==> src/rtl/adv_pkg.sv <==
// Shared definitions for the advance-button controller: channel FSM states,
// counter width and default timing parameters.
package adv_pkg;

  localparam int CNT_W             = 8;
  localparam int DEF_DEBOUNCE_CYC  = 4;
  localparam int DEF_REPEAT_DELAY  = 16;
  localparam int DEF_REPEAT_PERIOD = 4;

  typedef enum logic [2:0] {
    ST_IDLE,
    ST_PRESS,
    ST_HELD,
    ST_REPEAT,
    ST_RELEASE
  } chan_state_t;

endpackage

==> src/rtl/adv_chan.sv <==
// One button channel: 2-flop synchronizer, debounce/hold/repeat FSM and a
// registered single-cycle advance strobe. Auto-repeat exists only when
// ADV_AUTO_REPEAT_EN is defined.
module adv_chan
  import adv_pkg::*;
#(
  parameter int DEBOUNCE_CYC  = DEF_DEBOUNCE_CYC,
  parameter int REPEAT_DELAY  = DEF_REPEAT_DELAY,
  parameter int REPEAT_PERIOD = DEF_REPEAT_PERIOD
) (
  input  logic clk,
  input  logic reset,
  input  logic en,
  input  logic btn,
  output logic adv
);

  localparam logic [CNT_W-1:0] DEB_LAST = CNT_W'(DEBOUNCE_CYC);
`ifdef ADV_AUTO_REPEAT_EN
  localparam logic [CNT_W-1:0] DLY_LAST = CNT_W'(REPEAT_DELAY - 1);
  localparam logic [CNT_W-1:0] PER_LAST = CNT_W'(REPEAT_PERIOD - 1);
`endif

  if (DEBOUNCE_CYC < 1 || DEBOUNCE_CYC > 255 ||
      REPEAT_DELAY < 1 || REPEAT_DELAY > 255 ||
      REPEAT_PERIOD < 1 || REPEAT_PERIOD > 255) begin : g_param_check
    $error("adv_chan: timing parameters must lie in 1..255");
  end

  function automatic logic [CNT_W-1:0] sat_inc(input logic [CNT_W-1:0] v);
    return (v == '1) ? v : v + 1'b1;
  endfunction

  logic              btn_p0;
  logic              btn_p1;
  chan_state_t       state;
  logic [CNT_W-1:0]  cnt;

  // Stage p0/p1: metastability synchronizer on the raw button
  always_ff @(posedge clk or posedge reset) begin
    if (reset) begin
      btn_p0 <= 1'b0;
      btn_p1 <= 1'b0;
    end else begin
      btn_p0 <= btn;
      btn_p1 <= btn_p0;
    end
  end

  // Stage p2: channel FSM; the strobe register is pulsed for one cycle
  always_ff @(posedge clk or posedge reset) begin
    if (reset) begin
      state <= ST_IDLE;
      cnt   <= '0;
      adv   <= 1'b0;
    end else begin
      adv <= 1'b0;
      if (!en) begin
        state <= ST_IDLE;
        cnt   <= '0;
      end else begin
        case (state)
          ST_IDLE: begin
            if (btn_p1) begin
              state <= ST_PRESS;
              cnt   <= CNT_W'(1);
            end else begin
              cnt <= '0;
            end
          end
          ST_PRESS: begin
            if (!btn_p1) begin
              state <= ST_IDLE;
              cnt   <= '0;
            end else if (cnt == DEB_LAST) begin
              adv   <= 1'b1;
              state <= ST_HELD;
              cnt   <= '0;
            end else begin
              cnt <= sat_inc(cnt);
            end
          end
          ST_HELD: begin
            if (!btn_p1) begin
              state <= ST_RELEASE;
              cnt   <= CNT_W'(1);
`ifdef ADV_AUTO_REPEAT_EN
            end else if (cnt == DLY_LAST) begin
              adv   <= 1'b1;
              state <= ST_REPEAT;
              cnt   <= '0;
`endif
            end else begin
              cnt <= sat_inc(cnt);
            end
          end
          ST_REPEAT: begin
            if (!btn_p1) begin
              state <= ST_RELEASE;
              cnt   <= CNT_W'(1);
`ifdef ADV_AUTO_REPEAT_EN
            end else if (cnt == PER_LAST) begin
              adv <= 1'b1;
              cnt <= '0;
            end else begin
              cnt <= sat_inc(cnt);
            end
`else
            end else begin
              state <= ST_HELD;
              cnt   <= '0;
            end
`endif
          end
          ST_RELEASE: begin
            // A high sample here is contact bounce, so it returns to HELD silently
            if (btn_p1) begin
              state <= ST_HELD;
              cnt   <= '0;
            end else if (cnt == DEB_LAST) begin
              state <= ST_IDLE;
              cnt   <= '0;
            end else begin
              cnt <= sat_inc(cnt);
            end
          end
          default: begin
            state <= ST_IDLE;
            cnt   <= '0;
          end
        endcase
      end
    end
  end

endmodule

==> src/rtl/adv_button_ctrl.sv <==
// Five-button advance controller: mode-based enable gating around five
// adv_chan instances. Optional auto-repeat via ADV_AUTO_REPEAT_EN.
module adv_button_ctrl
  import adv_pkg::*;
#(
  parameter int DEBOUNCE_CYC  = DEF_DEBOUNCE_CYC,
  parameter int REPEAT_DELAY  = DEF_REPEAT_DELAY,
  parameter int REPEAT_PERIOD = DEF_REPEAT_PERIOD
) (
  input  logic clk,
  input  logic reset,
  input  logic timeset,
  input  logic alarmset,
  input  logic minbtn,
  input  logic hrsbtn,
  input  logic daybtn,
  input  logic datebtn,
  input  logic monthbtn,
  output logic minadv,
  output logic hrsadv,
  output logic dayadv,
  output logic dateadv,
  output logic monthadv
);

  logic       time_en;
  logic       date_en;
  logic [4:0] btns;
  logic [4:0] ens;
  logic [4:0] advs;

  // Time fields are settable in both modes; calendar fields only in time-set mode
  assign time_en = timeset | alarmset;
  assign date_en = timeset & ~alarmset;

  assign btns = {monthbtn, datebtn, daybtn, hrsbtn, minbtn};
  assign ens  = {date_en, date_en, date_en, time_en, time_en};

  for (genvar i = 0; i < 5; i++) begin : g_chan
    adv_chan #(
      .DEBOUNCE_CYC (DEBOUNCE_CYC),
      .REPEAT_DELAY (REPEAT_DELAY),
      .REPEAT_PERIOD(REPEAT_PERIOD)
    ) u_chan (
      .clk  (clk),
      .reset(reset),
      .en   (ens[i]),
      .btn  (btns[i]),
      .adv  (advs[i])
    );
  end

  assign {monthadv, dateadv, dayadv, hrsadv, minadv} = advs;

endmodule

==> config.mk <==
export PLATFORM = asap7
export DESIGN_NAME = adv_button_ctrl
export DESIGN_NICKNAME = d
export VERILOG_FILES = /design/src/rtl/adv_pkg.sv /design/src/rtl/adv_chan.sv /design/src/rtl/adv_button_ctrl.sv
export SDC_FILE = /design/constraint.sdc
export NUM_CORES = 1
export LEC_CHECK = 0
export ABC_AREA = 1
export BUFFER_PORTS_ARGS = -buffer_cell BUFx4_ASAP7_75t_R
export CELL_PAD_IN_SITES_DETAIL_PLACEMENT = 0
export CELL_PAD_IN_SITES_GLOBAL_PLACEMENT = 2
export CORE_ASPECT_RATIO = 0.9
export CORE_MARGIN = 1.5
export CORE_UTILIZATION = 43
export CORNER = TC
export CTS_BUF_LIST = BUFx4_ASAP7_75t_R
export DETAILED_ROUTE_END_ITERATION = 16
export PLACE_DENSITY_LB_ADDON = 0.3
export SLEW_MARGIN = 20
export SYNTH_ARGS = -nofsm -noshare
export SYNTH_HDL_FRONTEND = slang
export SYNTH_HIERARCHICAL = 1
export SYNTH_MINIMUM_KEEP_SIZE = 0
export SYNTH_SLANG_ARGS = --single-unit
export TNS_END_PERCENT = 50
==> constraint.sdc <==
# times in ps, capacitances in fF
create_clock -name clk -period 295 [get_ports clk]
set_clock_uncertainty 5 [all_clocks]
set_input_delay 59 -clock clk [delete_from_list [all_inputs] [get_ports clk]]
set_output_delay 59 -clock clk [all_outputs]
set_load 2 [all_outputs]
==> qor.log, run 1 <==
INFO  timing         timing_worst_slew_pin_value=129ps
INFO  global_route   grt_start_max_net_pins=15
INFO  synthesis      syn_avg_cell_area=0.136um2
INFO  critical_path  crit_chain=NAND2x1, NOR2x1, OAI21x1, NAND2x1, NAND3x1, AOI21x1, NOR2x2
INFO  placed_design  last_weighted_congestion_value_of_the_routability_driven_placer=0.547
INFO  clock_network  path_clk_slew=21ps
INFO  critical_path  worst_path_largest_cell_delay=95ps
INFO  timing         setup_tns=0ps
INFO  floorplanning  die_w=16.9um
INFO  drt            wl_m3=583um
INFO  synthesis      synth_largest_area_cell=DFFASRHQNx1
INFO  synthesis      library_cell_with_the_highest_instance_count_after_synthesis=NOR2x1
INFO  cells_and_area stdcell_count=736
INFO  critical_path  critPathCaptureType=register
INFO  drt            remaining_drc_errors=0
INFO  clock_network  post_cts.repair.setup_buffers=0
INFO  synthesis      post_synthesis_instance_area=74.4um2
INFO  drt            drt_first_pass_iters=2
INFO  critical_path  ff2ff_setup_slack=23ps
INFO  synthesis      post_synth_main_area_contributors=DFFASRHQNx1 36%, NOR2x1 9.0%, NAND2x1 7.5%
INFO  clock_network  ctsResizeCount=0
INFO  synthesis      synth_comb_area_leader=simple AND/OR/NAND/NOR gates
INFO  synthesis      synth_async_sr_flop_share=100%
INFO  floorplanning  placementRows=45
INFO  clock_network  tritoncts.num_buffers=9
INFO  clock_network  largest_buffer_count_on_any_clock_path=2
INFO  drt            m4_length=51um
INFO  clock_network  clk_root_buffer_cell=BUFx4
INFO  clock_network  clock-sinks=70
INFO  critical_path  worst_r2r_startpoint=g_chan[0].u_chan/state[1]$_DFFE_PP0P_
INFO  power_and_ir_drop worst_ir_drop_vdd=3710uV
INFO  placed_design  place.detailed.instances=718
INFO  clock_network  htree_num_levels=3
INFO  clock_network  worstSkewPairLatency=63ps
INFO  floorplanning  core=168um2
INFO  critical_path  critPathMostFrequentCell=NAND2x1
INFO  power_and_ir_drop power-per-cell-area=8810nW/um2
INFO  floorplanning  height_of_the_chip=15.5um
INFO  synthesis      dominantRegCellSynth=DFFASRHQNx1
INFO  timing         slew_headroom=59.7%
INFO  floorplanning  io_pins=14
INFO  synthesis      synthAdderAreaFrac=0%
INFO  critical_path  worst_r2r_path_depth=7
INFO  drt            dr.first_iter.drc_count=50
INFO  synthesis      synth-seq-cells=70
INFO  run_status     outcome=finished clean
INFO  synthesis      synth-warning-count=37
INFO  timing         setup_viol_count_final=0
INFO  power_and_ir_drop cellLeakagePower=60.6nW
INFO  job            max-cap-violations=0
INFO  synthesis      post_synth_xor_area_fraction=2.37%
INFO  timing         hold_violations=0
INFO  global_route   global_route.overflow_total=0
INFO  synthesis      ys_types=33
INFO  cells_and_area number_of_diodes=0
INFO  placed_design  portBuffers=13
INFO  clock_network  cts_tree=built
INFO  critical_path  worstPathRequired=336ps
INFO  drt            routed_via_density=6.01
INFO  floorplanning  initial_utilization=44.3%
INFO  critical_path  critPathMaxFanout=5
INFO  synthesis      syn-instance-count=546
INFO  global_route   grtUsageTotal=5.68%
INFO  synthesis      ys_seq_area_share=35.7%
INFO  timing         fmaxAchievable=3.67GHz
INFO  critical_path  cp.arrival=313ps
INFO  timing         final.hold.worst_slack=13.5ps
INFO  placed_design  dp_hpwl=879um
INFO  timing         post_route_clock_period_utilization=92.3%
INFO  synthesis      synth_compound_area_share=16.4%
INFO  global_route   gr-usage-m3=11.6%
INFO  timing         final.min_clock_period=272ps
INFO  cells_and_area layout_cell_share_with_drive_strength_beyond_1=26.6%
INFO  cells_and_area nFillCells=886
INFO  drt            totalWireLength=1.13mm
INFO  worst_hold_path min_path_type=primary input to register
INFO  placed_design  dp_slack=19.6ps
INFO  drt            antenna_left=0
INFO  synthesis      synth_largest_type_area_fraction=35.7%
INFO  drt            wl_per_cell=1.53um
INFO  global_route   global_route_wire_length_before_repair=1.98mm
INFO  worst_hold_path holdPathEnd=g_chan[1].u_chan/btn_p0$_DFF_PP0_
INFO  clock_network  post_cts_hold_buffer_count=5
INFO  timing         slew_violations=0
INFO  global_route   grt_util_m4=1.96%
INFO  critical_path  timing.critical_path.from_type=register
INFO  timing         final_critical_path_setup_slack=22.7ps
INFO  cells_and_area fin_nets=653
INFO  synthesis      synth_common_cells=77 x NOR2x1, 70 x DFFASRHQNx1, 67 x INVx1
INFO  cells_and_area syn2layout_area_growth=9.68%
INFO  global_route   via_count_of_the_first_global_routing_pass=4411
INFO  floorplanning  die_outline_area=261um2
INFO  critical_path  crit_type=register to register
INFO  global_route   gr-max-usage-layer=M2
INFO  global_route   m2_usage=12.6%
INFO  drt            vias=4423
INFO  worst_hold_path min_from=hrsbtn
INFO  synthesis      synth-simple-area-share=36.4%
INFO  worst_hold_path hold_depth=2
INFO  critical_path  cp_slowest_cell=DFFASRHQNx1
INFO  timing         rsz_0062_raised_after_global_routing=false
INFO  drt            m2_length=472um
INFO  critical_path  rr_endpoint=g_chan[0].u_chan/state[2]$_DFFE_PP0P_
## worst max-delay path, delay by kind of cell (launching register included)
kind | cells | cell delay (ps)
flops | 1 | 95
compound gates | 2 | 44
simple gates | 5 | 109
## state kept, by name, indices dropped and copies added, names as in the netlist
name and flops:
g_chan.u_chan/btn_p0 5, g_chan.u_chan/state 15, g_chan.u_chan/cnt 40, g_chan.u_chan/btn_p1 5, g_chan.u_chan/adv 5
## area by class of cell
| class | count | area [um2] | area share (%) |
|---|---|---|---|
| clock inverters | 4 | 0.233 | 0.286 |
| repair buffers | 33 | 3.00 | 3.68 |
| clock buffers | 9 | 0.919 | 1.13 |
| well taps | 90 | 2.62 | 3.21 |
| inverters | 85 | 4.16 | 5.09 |
| tie cells | 70 | 3.06 | 3.75 |
| flip-flops and latches | 70 | 26.5 | 32.5 |
| multi-input cells | 375 | 41.1 | 50.3 |
## cell usage in the layout, fill, tap and decap left out, types with 22 or more instances in the layout
| master | synthesis | routed |
|---|---|---|
| NAND2x1 | 64 | 64 |
| TIEHIx1 | 5 | 70 |
| DFFASRHQNx1 | 70 | 70 |
| NAND2x2 | 23 | 23 |
| OAI21x1 | 35 | 35 |
| BUFx4 | 0 | 22 |
| INVx1 | 67 | 67 |
| NOR2x1 | 77 | 77 |
| AOI21x1 | 32 | 32 |
## how the worst max path moves through the flow
stage,start,to,slack [ps],depth (start not counted)
floorplan,g_chan[0].u_chan/btn_p1$_DFF_PP0_,g_chan[0].u_chan/state[1]$_DFFE_PP0P_,44,8
global placement,timeset,g_chan[2].u_chan/state[2]$_DFFE_PP0P_,23,9
detailed placement,timeset,g_chan[2].u_chan/state[1]$_DFFE_PP0P_,20,9
CTS,g_chan[0].u_chan/state[1]$_DFFE_PP0P_,g_chan[0].u_chan/state[2]$_DFFE_PP0P_,23,7
global route,g_chan[0].u_chan/state[1]$_DFFE_PP0P_,g_chan[0].u_chan/state[2]$_DFFE_PP0P_,9,7
finish,g_chan[0].u_chan/state[1]$_DFFE_PP0P_,g_chan[0].u_chan/state[2]$_DFFE_PP0P_,23,7
## power breakdown
group	leakage (nW)	internal [mW]	switching (mW)	total, mW
Clock	1.28	0.0583	0.0941	0.152
Combinational	48.9	0.121	0.210	0.331
Sequential	10.5	0.205	0.0316	0.236
## kinds of logic (layout without fill, tap and decap cells)
family | count (synthesis) | after routing
XOR/XNOR | 11 | 11
buffers and inverters | 96 | 131
AND/OR/NAND/NOR | 254 | 254
AO/OA/AOI/OAI | 110 | 110
other | 5 | 70
flip-flops | 70 | 70
## through the flow
step	power (mW)	utilization, %	instance area [um2]
6_report	0.719	48.6	81.6
3_3_place_gp	0.571	47.7	80.1
4_1_cts	0.727	48.6	81.6
2_1_floorplan	0.577	-	77.3
5_1_grt	0.756	48.6	81.6
3_5_place_dp	0.573	47.7	80.1
## metal layers
layer	share of wire, %	up-vias
M6	0	0
M4	4.5	23
M5	1.9	0
M1	-	1830
M3	52	101
M2	42	2469
M7	0	-
No activity file was read; power rests on OpenSTA's default activity.
==> run 2, diff against run 1 <==
CORE_UTILIZATION = 44   (was 43)
==> run 2 against run 1 <==
  * Total power is 2.0% higher
  * Critical path depth unchanged
  * Critical endpoint is now g_chan[1].u_chan/state[2]$_DFFE_PP0P_
  * Die area fell by 1.9%
  * Wire length up 2.1%
==> qor.log, run 2 (synthesis gave the netlist of run 1 again) <==
INFO  global_route   grtUsageTotal=5.85% [+0.18 points]
INFO  cells_and_area registers.top_by_ff_count=g_chan.u_chan/cnt
INFO  clock_network  clk_root_buffer_cell=BUFx4
INFO  placed_design  dp_hpwl=904um [+2.8%]
INFO  timing         final.min_clock_period=278ps [+6.20 ps]
INFO  clock_network  ctsResizeCount=0 [unchanged]
INFO  drt            routed_via_density=6.21 [+3.3%]
INFO  critical_path  critPathBufInv=0 [unchanged]
INFO  cells_and_area number_of_diodes=0 [unchanged]
INFO  critical_path  cp.arrival=319ps [+6 ps]
INFO  drt            drt_first_pass_iters=2 [unchanged]
INFO  clock_network  worstSkewPairLatency=64ps [about the same]
INFO  drt            antenna_left=0 [unchanged]
INFO  floorplanning  die_outline_area=256um2 [-1.9%]
INFO  critical_path  worstPathRequired=335ps [about the same]
INFO  timing         timing_worst_slew_pin_value=128ps [-0.931 ps]
INFO  floorplanning  placementRows=45 [unchanged]
INFO  global_route   global_route_wire_length_before_repair=1.98mm [+0.25%]
INFO  cells_and_area stdcell_count=741 [+0.68%]
INFO  cells_and_area layout_cell_share_with_drive_strength_beyond_1=27.2% [+0.56 points]
INFO  power_and_ir_drop power-per-cell-area=8950nW/um2 [+1.5%]
INFO  cells_and_area multiInputGateArea=41.1um2 [unchanged]
INFO  global_route   global_route.overflow_total=0 [unchanged]
INFO  critical_path  worst_path_largest_cell_delay=103ps [+7 ps]
INFO  placed_design  place.detailed.instances=720 [+0.28%]
INFO  floorplanning  core=166um2 [-1.2%]
INFO  global_route   via_count_of_the_first_global_routing_pass=4352 [-1.3%]
INFO  timing         slew_violations=0 [unchanged]
INFO  drt            wl_per_cell=1.56um [+1.4%]
INFO  timing         rsz_0062_raised_after_global_routing=false
INFO  clock_network  clock-sinks=70 [unchanged]
INFO  timing         post_route_clock_period_utilization=94.4% [+2.1 points]
INFO  clock_network  path_clk_slew=24ps [+3 ps]
INFO  worst_hold_path min_path_type=primary input to register
INFO  cells_and_area nFillCells=886 [unchanged]
INFO  timing         hold_violations=0 [unchanged]
INFO  timing         setup_viol_count_final=0 [unchanged]
INFO  critical_path  crit_type=register to register
INFO  timing         fmaxAchievable=3.59GHz [-2.2%]
INFO  timing         slew_headroom=60.0% [+0.29 points]
INFO  clock_network  post_cts.repair.setup_buffers=0 [unchanged]
INFO  power_and_ir_drop cellLeakagePower=61.1nW [+0.80%]
INFO  run_status     outcome=finished clean
INFO  clock_network  tritoncts.num_buffers=9 [unchanged]
INFO  drt            dr.first_iter.drc_count=86 [+72%]
INFO  timing         final.hold.worst_slack=12.0ps [-1.53 ps]
INFO  placed_design  portBuffers=13 [unchanged]
INFO  clock_network  largest_buffer_count_on_any_clock_path=2 [unchanged]
INFO  drt            vias=4601 [+4.0%]
INFO  floorplanning  initial_utilization=44.8% [+0.53 points]
INFO  global_route   grt_start_max_net_pins=15 [unchanged]
INFO  critical_path  critPathCaptureType=register
INFO  power_and_ir_drop worst_ir_drop_vdd=3000uV [-19%]
INFO  timing         setup_tns=0ps [unchanged]
INFO  clock_network  htree_num_levels=3 [unchanged]
INFO  placed_design  last_weighted_congestion_value_of_the_routability_driven_placer=0.569 [+3.9%]
INFO  critical_path  critical_path.top_delay_family=simple AND/OR/NAND/NOR gates
INFO  floorplanning  height_of_the_chip=15.3um [-0.92%]
INFO  cells_and_area leading_cell_type_in_the_layout_fill_and_taps_excluded=NOR2x1
INFO  cells_and_area largest_registers=g_chan.u_chan/cnt (40), g_chan.u_chan/state (15)
INFO  critical_path  crit_chain=NAND2x1, NOR2x2, OAI21x1, NAND2x1, NAND3x2, AOI21x1, NOR2x2
INFO  job            max-cap-violations=0 [unchanged]
INFO  cells_and_area syn2layout_area_growth=10.2%
INFO  critical_path  timing.critical_path.from_type=register
INFO  critical_path  cp_slowest_cell=DFFASRHQNx1
INFO  drt            totalWireLength=1.15mm [+2.1%]
INFO  floorplanning  io_pins=14 [unchanged]
INFO  cells_and_area largest_register_ffs=40 [unchanged]
INFO  cells_and_area fin_nets=655 [+0.31%]
INFO  clock_network  cts_tree=built
INFO  floorplanning  die_w=16.7um [-0.94%]
INFO  cells_and_area seq_area=26.5um2 [unchanged]
INFO  critical_path  critPathMaxFanout=7 [+2]
INFO  clock_network  post_cts_hold_buffer_count=5 [unchanged]
INFO  drt            remaining_drc_errors=0 [unchanged]
INFO  cells_and_area final_cell_mix=77 x NOR2x1, 70 x DFFASRHQNx1, 70 x TIEHIx1, 67 x INVx1, 64 x NAND2x1
run 2: per-stage QoR:
stage	power (mW)	cell area, um2	setup slack, ps	util [%]
after floorplan	0.577	77.3	44.4	-
after global placement	0.573	80.3	21.8	48.4
after detailed placement	0.573	80.3	22.4	48.4
after CTS	0.742	82.0	19.1	49.4
after global routing	0.770	82.0	10.5	49.4
final	0.734	82.0	16.5	49.4
run 2: worst paths after layout:
kind / from / endpoint / slack, ps / cells after the start
max: g_chan[1].u_chan/state[0]$_DFFE_PP0P_ / g_chan[1].u_chan/state[2]$_DFFE_PP0P_ / 17 / 7
min: datebtn / g_chan[3].u_chan/btn_p0$_DFF_PP0_ / 12 / 2
max reg2reg: g_chan[1].u_chan/state[0]$_DFFE_PP0P_ / g_chan[1].u_chan/state[2]$_DFFE_PP0P_ / 17 / 7
min reg2reg: g_chan[2].u_chan/btn_p0$_DFF_PP0_ / g_chan[2].u_chan/btn_p1$_DFF_PP0_ / 41 / 1
max in group asynchronous: reset / g_chan[2].u_chan/cnt[0]$_DFF_PP0_ / 225 / 2
min in group asynchronous: reset / g_chan[1].u_chan/state[0]$_DFFE_PP0P_ / 28 / 2
run 2: area by class of cell:
| class | instances | area share (%) |
|---|---|---|
| clock buffers | 10 | 1.24 |
| clock inverters | 6 | 0.444 |
| inverters | 85 | 5.06 |
| multi-input cells | 375 | 50.1 |
| flip-flops and latches | 70 | 32.3 |
| well taps | 90 | 3.20 |
| tie cells | 70 | 3.73 |
| repair buffers | 35 | 3.87 |
run 2: worst register-to-register path: cells and delay by family (launching register included):
kind	cells	stage delay, ps
and+or+nand+nor	5	121
DFF	1	102
AOI/OAI and AO/OA	2	31
run 2: per-layer routing:
metal,part of all wire (%),vias to the layer above,wire (um),GRT usage [%]
M7,0,-,0,0
M6,0,0,0,0
M5,2.2,0,25,1.59
M4,5.3,20,61,1.69
M3,49,133,567,11.5
M2,43,2611,498,13.7
M1,-,1837,-,-
run 2: power by group:
group,internal [mW],total (mW),switching [mW]
Combinational,0.121,0.324,0.203
Sequential,0.205,0.244,0.0391
Clock,0.0663,0.166,0.100
Total,0.392,0.734,0.342
==> run 3, diff against run 2 <==
CORE_MARGIN = not set   (was 1.5)
==> run 3 against run 2 <==
  * Cell count rose by 0.27%
  * Register-to-register slack better by 9.9 ps
  * Combinational power rose by 6%
  * Critical path depth decreased by 1
  * Sequential power fell by 5%
  * Clock power hardly changed
  * Count of clock-buffer cells in the layout rose by 1
  * Wire length grew 0.95%
  * Largest cell class unchanged
==> qor.log, run 3 (synthesis gave the netlist of run 1 again) <==
INFO  worst_hold_path hold_depth=2 [unchanged]
INFO  power_and_ir_drop p_comb_share=46.4% [+2.3 points]
INFO  drt            drt_first_pass_iters=3 [+1]
INFO  floorplanning  core=166um2 [unchanged]
INFO  floorplanning  placementRows=45 [unchanged]
INFO  critical_path  timing.critical_path.from_type=register
INFO  clock_network  clk_root_buffer_cell=BUFx4
INFO  cells_and_area final_cell_mix=77 x NOR2x1, 70 x DFFASRHQNx1, 70 x TIEHIx1, 67 x INVx1, 64 x NAND2x1
INFO  cells_and_area largest_register_ffs=40 [unchanged]
INFO  power_and_ir_drop internal-power=0.398mW [+1.4%]
INFO  placed_design  last_weighted_congestion_value_of_the_routability_driven_placer=0.554 [-2.5%]
INFO  timing         setup_viol_count_final=0 [unchanged]
INFO  cells_and_area syn2layout_area_growth=10.6%
INFO  placed_design  portBuffers=13 [unchanged]
INFO  clock_network  post_cts.repair.setup_buffers=0 [unchanged]
INFO  clock_network  post_cts_hold_buffer_count=5 [unchanged]
INFO  clock_network  ctsResizeCount=0 [unchanged]
INFO  job            max-cap-violations=0 [unchanged]
INFO  power_and_ir_drop p_switching=0.340mW [-0.64%]
INFO  cells_and_area largest_registers=g_chan.u_chan/cnt (40), g_chan.u_chan/state (15)
INFO  drt            totalWireLength=1.16mm [+0.95%]
INFO  critical_path  critPathMaxFanout=6 [-1]
INFO  drt            routed_via_density=6.07 [-2.2%]
INFO  run_status     outcome=finished clean
INFO  timing         timing_worst_slew_pin_value=134ps [+6.34 ps]
INFO  global_route   grtUsageTotal=6.86% [+1.0 points]
INFO  drt            vias=4511 [-2.0%]
INFO  drt            antenna_left=0 [unchanged]
INFO  power_and_ir_drop p_clk_share=22.3% [-0.4 points]
INFO  power_and_ir_drop cellLeakagePower=61.6nW [+0.80%]
INFO  critical_path  critPathCaptureType=register
INFO  critical_path  worst_r2r_startpoint=g_chan[1].u_chan/state[1]$_DFFE_PP0P_
INFO  cells_and_area leading_cell_type_in_the_layout_fill_and_taps_excluded=NOR2x1
INFO  floorplanning  initial_utilization=44.8% [unchanged]
INFO  drt            dr.first_iter.drc_count=75 [-13%]
INFO  power_and_ir_drop worst_ir_drop_vdd=2620uV [-13%]
INFO  global_route   grt_start_max_net_pins=15 [unchanged]
INFO  cells_and_area post-route-cell-area=82.3um2 [+0.32%]
INFO  cells_and_area layout_cell_share_with_drive_strength_beyond_1=27.4% [+0.22 points]
INFO  floorplanning  die_w=15.7um [-6.0%]
INFO  cells_and_area registers.top_by_ff_count=g_chan.u_chan/cnt
INFO  drt            wl_per_cell=1.57um [+0.68%]
INFO  floorplanning  die_outline_area=225um2 [-12%]
INFO  drt            remaining_drc_errors=0 [unchanged]
INFO  clock_network  tritoncts.num_buffers=9 [unchanged]
INFO  clock_network  clock-sinks=70 [unchanged]
INFO  worst_hold_path min_from=minbtn
INFO  timing         hold_violations=0 [unchanged]
INFO  critical_path  rr_endpoint=g_chan[1].u_chan/cnt[3]$_DFF_PP0_
INFO  placed_design  place.detailed.instances=724 [+0.56%]
INFO  timing         final.min_clock_period=269ps [-9.87 ps]
INFO  power_and_ir_drop seq_power_share=31.3% [-1.9 points]
INFO  cells_and_area number_of_diodes=0 [unchanged]
INFO  worst_hold_path holdPathEnd=g_chan[0].u_chan/btn_p0$_DFF_PP0_
INFO  placed_design  placement.cell_area=80.6um2 [+0.44%]
INFO  clock_network  path_clk_slew=22ps [-3 ps]
INFO  global_route   via_count_of_the_first_global_routing_pass=4377 [+0.57%]
INFO  clock_network  largest_buffer_count_on_any_clock_path=2 [unchanged]
INFO  timing         rsz_0062_raised_after_global_routing=false
INFO  global_route   global_route_wire_length_before_repair=2.02mm [+2.1%]
INFO  clock_network  worstSkewPairLatency=64ps [about the same]
INFO  power_and_ir_drop power-per-cell-area=8960nW/um2 [+0.15%]
INFO  power_and_ir_drop swShare=46.0% [-0.52 points]
INFO  timing         setup_tns=0ps [unchanged]
INFO  floorplanning  io_pins=14 [unchanged]
INFO  critical_path  crit_type=register to register
INFO  critical_path  cp.arrival=309ps [-10 ps]
INFO  critical_path  ff2ff_setup_slack=26ps [+10 ps]
INFO  critical_path  worst_r2r_path_depth=6 [-1]
INFO  floorplanning  height_of_the_chip=14.3um [-6.5%]
INFO  timing         post_route_clock_period_utilization=91.0% [-3.3 points]
INFO  timing         slew_headroom=58.0% [-2.0 points]
INFO  timing         fmaxAchievable=3.72GHz [+3.7%]
INFO  critical_path  worstPathRequired=336ps [about the same]
INFO  clock_network  htree_num_levels=3 [unchanged]
INFO  cells_and_area fin_nets=659 [+0.61%]
INFO  cells_and_area stdcell_count=743 [+0.27%]
INFO  placed_design  dp_hpwl=922um [+2.1%]
INFO  global_route   global_route.overflow_total=0 [unchanged]
INFO  timing         slew_violations=0 [unchanged]
INFO  clock_network  cts_tree=built
INFO  worst_hold_path min_path_type=primary input to register
## run 3: cell types whose count changed in the layout (fill, tap and decap cells not counted), sizes merged
cell / before / now
BUF: 45 / 50
INV: 91 / 88
## run 3: power by group through the flow
stage	sequential, mW	clock (mW)	combinational [mW]
3_5_place_dp	0.236	0	0.342
2_1_floorplan	0.232	0	0.345
4_1_cts	0.231	0.170	0.343
3_3_place_gp	0.236	0	0.339
6_report	0.231	0.164	0.342
5_1_grt	0.232	0.179	0.361
## run 3: stage by stage
| step | utilization, % | hold slack [ps] | setup WS (ps) | power, mW |
|---|---|---|---|---|
| finish | 49.6 | 13.0 | 26.4 | 0.737 |
| global route | 49.6 | 7.02 | 15.1 | 0.772 |
| CTS | 49.6 | 10.2 | 26.6 | 0.744 |
| detailed placement | 48.6 | 43.0 | 27.4 | 0.578 |
| global placement | 48.6 | 42.6 | 29.7 | 0.575 |
| floorplan | - | 41.6 | 44.4 | 0.577 |
## run 3: worst max path at each step
stage / from / endpoint / slack, ps / cells after the start
2_1_floorplan: g_chan[0].u_chan/btn_p1$_DFF_PP0_ / g_chan[0].u_chan/state[1]$_DFFE_PP0P_ / 44 / 8
3_3_place_gp: timeset / g_chan[2].u_chan/state[2]$_DFFE_PP0P_ / 30 / 9
3_5_place_dp: g_chan[1].u_chan/state[1]$_DFFE_PP0P_ / g_chan[1].u_chan/state[0]$_DFFE_PP0P_ / 27 / 7
4_1_cts: g_chan[1].u_chan/state[1]$_DFFE_PP0P_ / g_chan[1].u_chan/cnt[3]$_DFF_PP0_ / 27 / 6
5_1_grt: g_chan[1].u_chan/state[1]$_DFFE_PP0P_ / g_chan[1].u_chan/cnt[3]$_DFF_PP0_ / 15 / 6
6_report: g_chan[1].u_chan/state[1]$_DFFE_PP0P_ / g_chan[1].u_chan/cnt[3]$_DFF_PP0_ / 26 / 6
## run 3: critical path, cell delays in order (launching register included)
cell         delay [ps]
DFFASRHQNx1          94
INVx3                27
NAND3x2              18
NAND3x2              24
OAI21x1              20
NOR2x1               26
AND3x2               35
## run 3: routing by layer
metal	vias up	routed length, um	global-route usage, %	share of wire [%]
M6	0	0	0	0
M7	-	0	0	0
M2	2536	513	16.2	44
M1	1843	-	-	-
M3	111	588	13.5	51
M4	21	43	2.16	3.7
M5	0	18	1.51	1.5
## run 3: layout make-up
class	instances	area, um2
fillers	887	83.7
multi-input cells	375	41.1
flip-flops and latches	70	26.5
inverters	85	4.16
repair buffers	39	3.53
tie cells	70	3.06
well taps	90	2.62
clock buffers	11	1.12
clock inverters	3	0.175
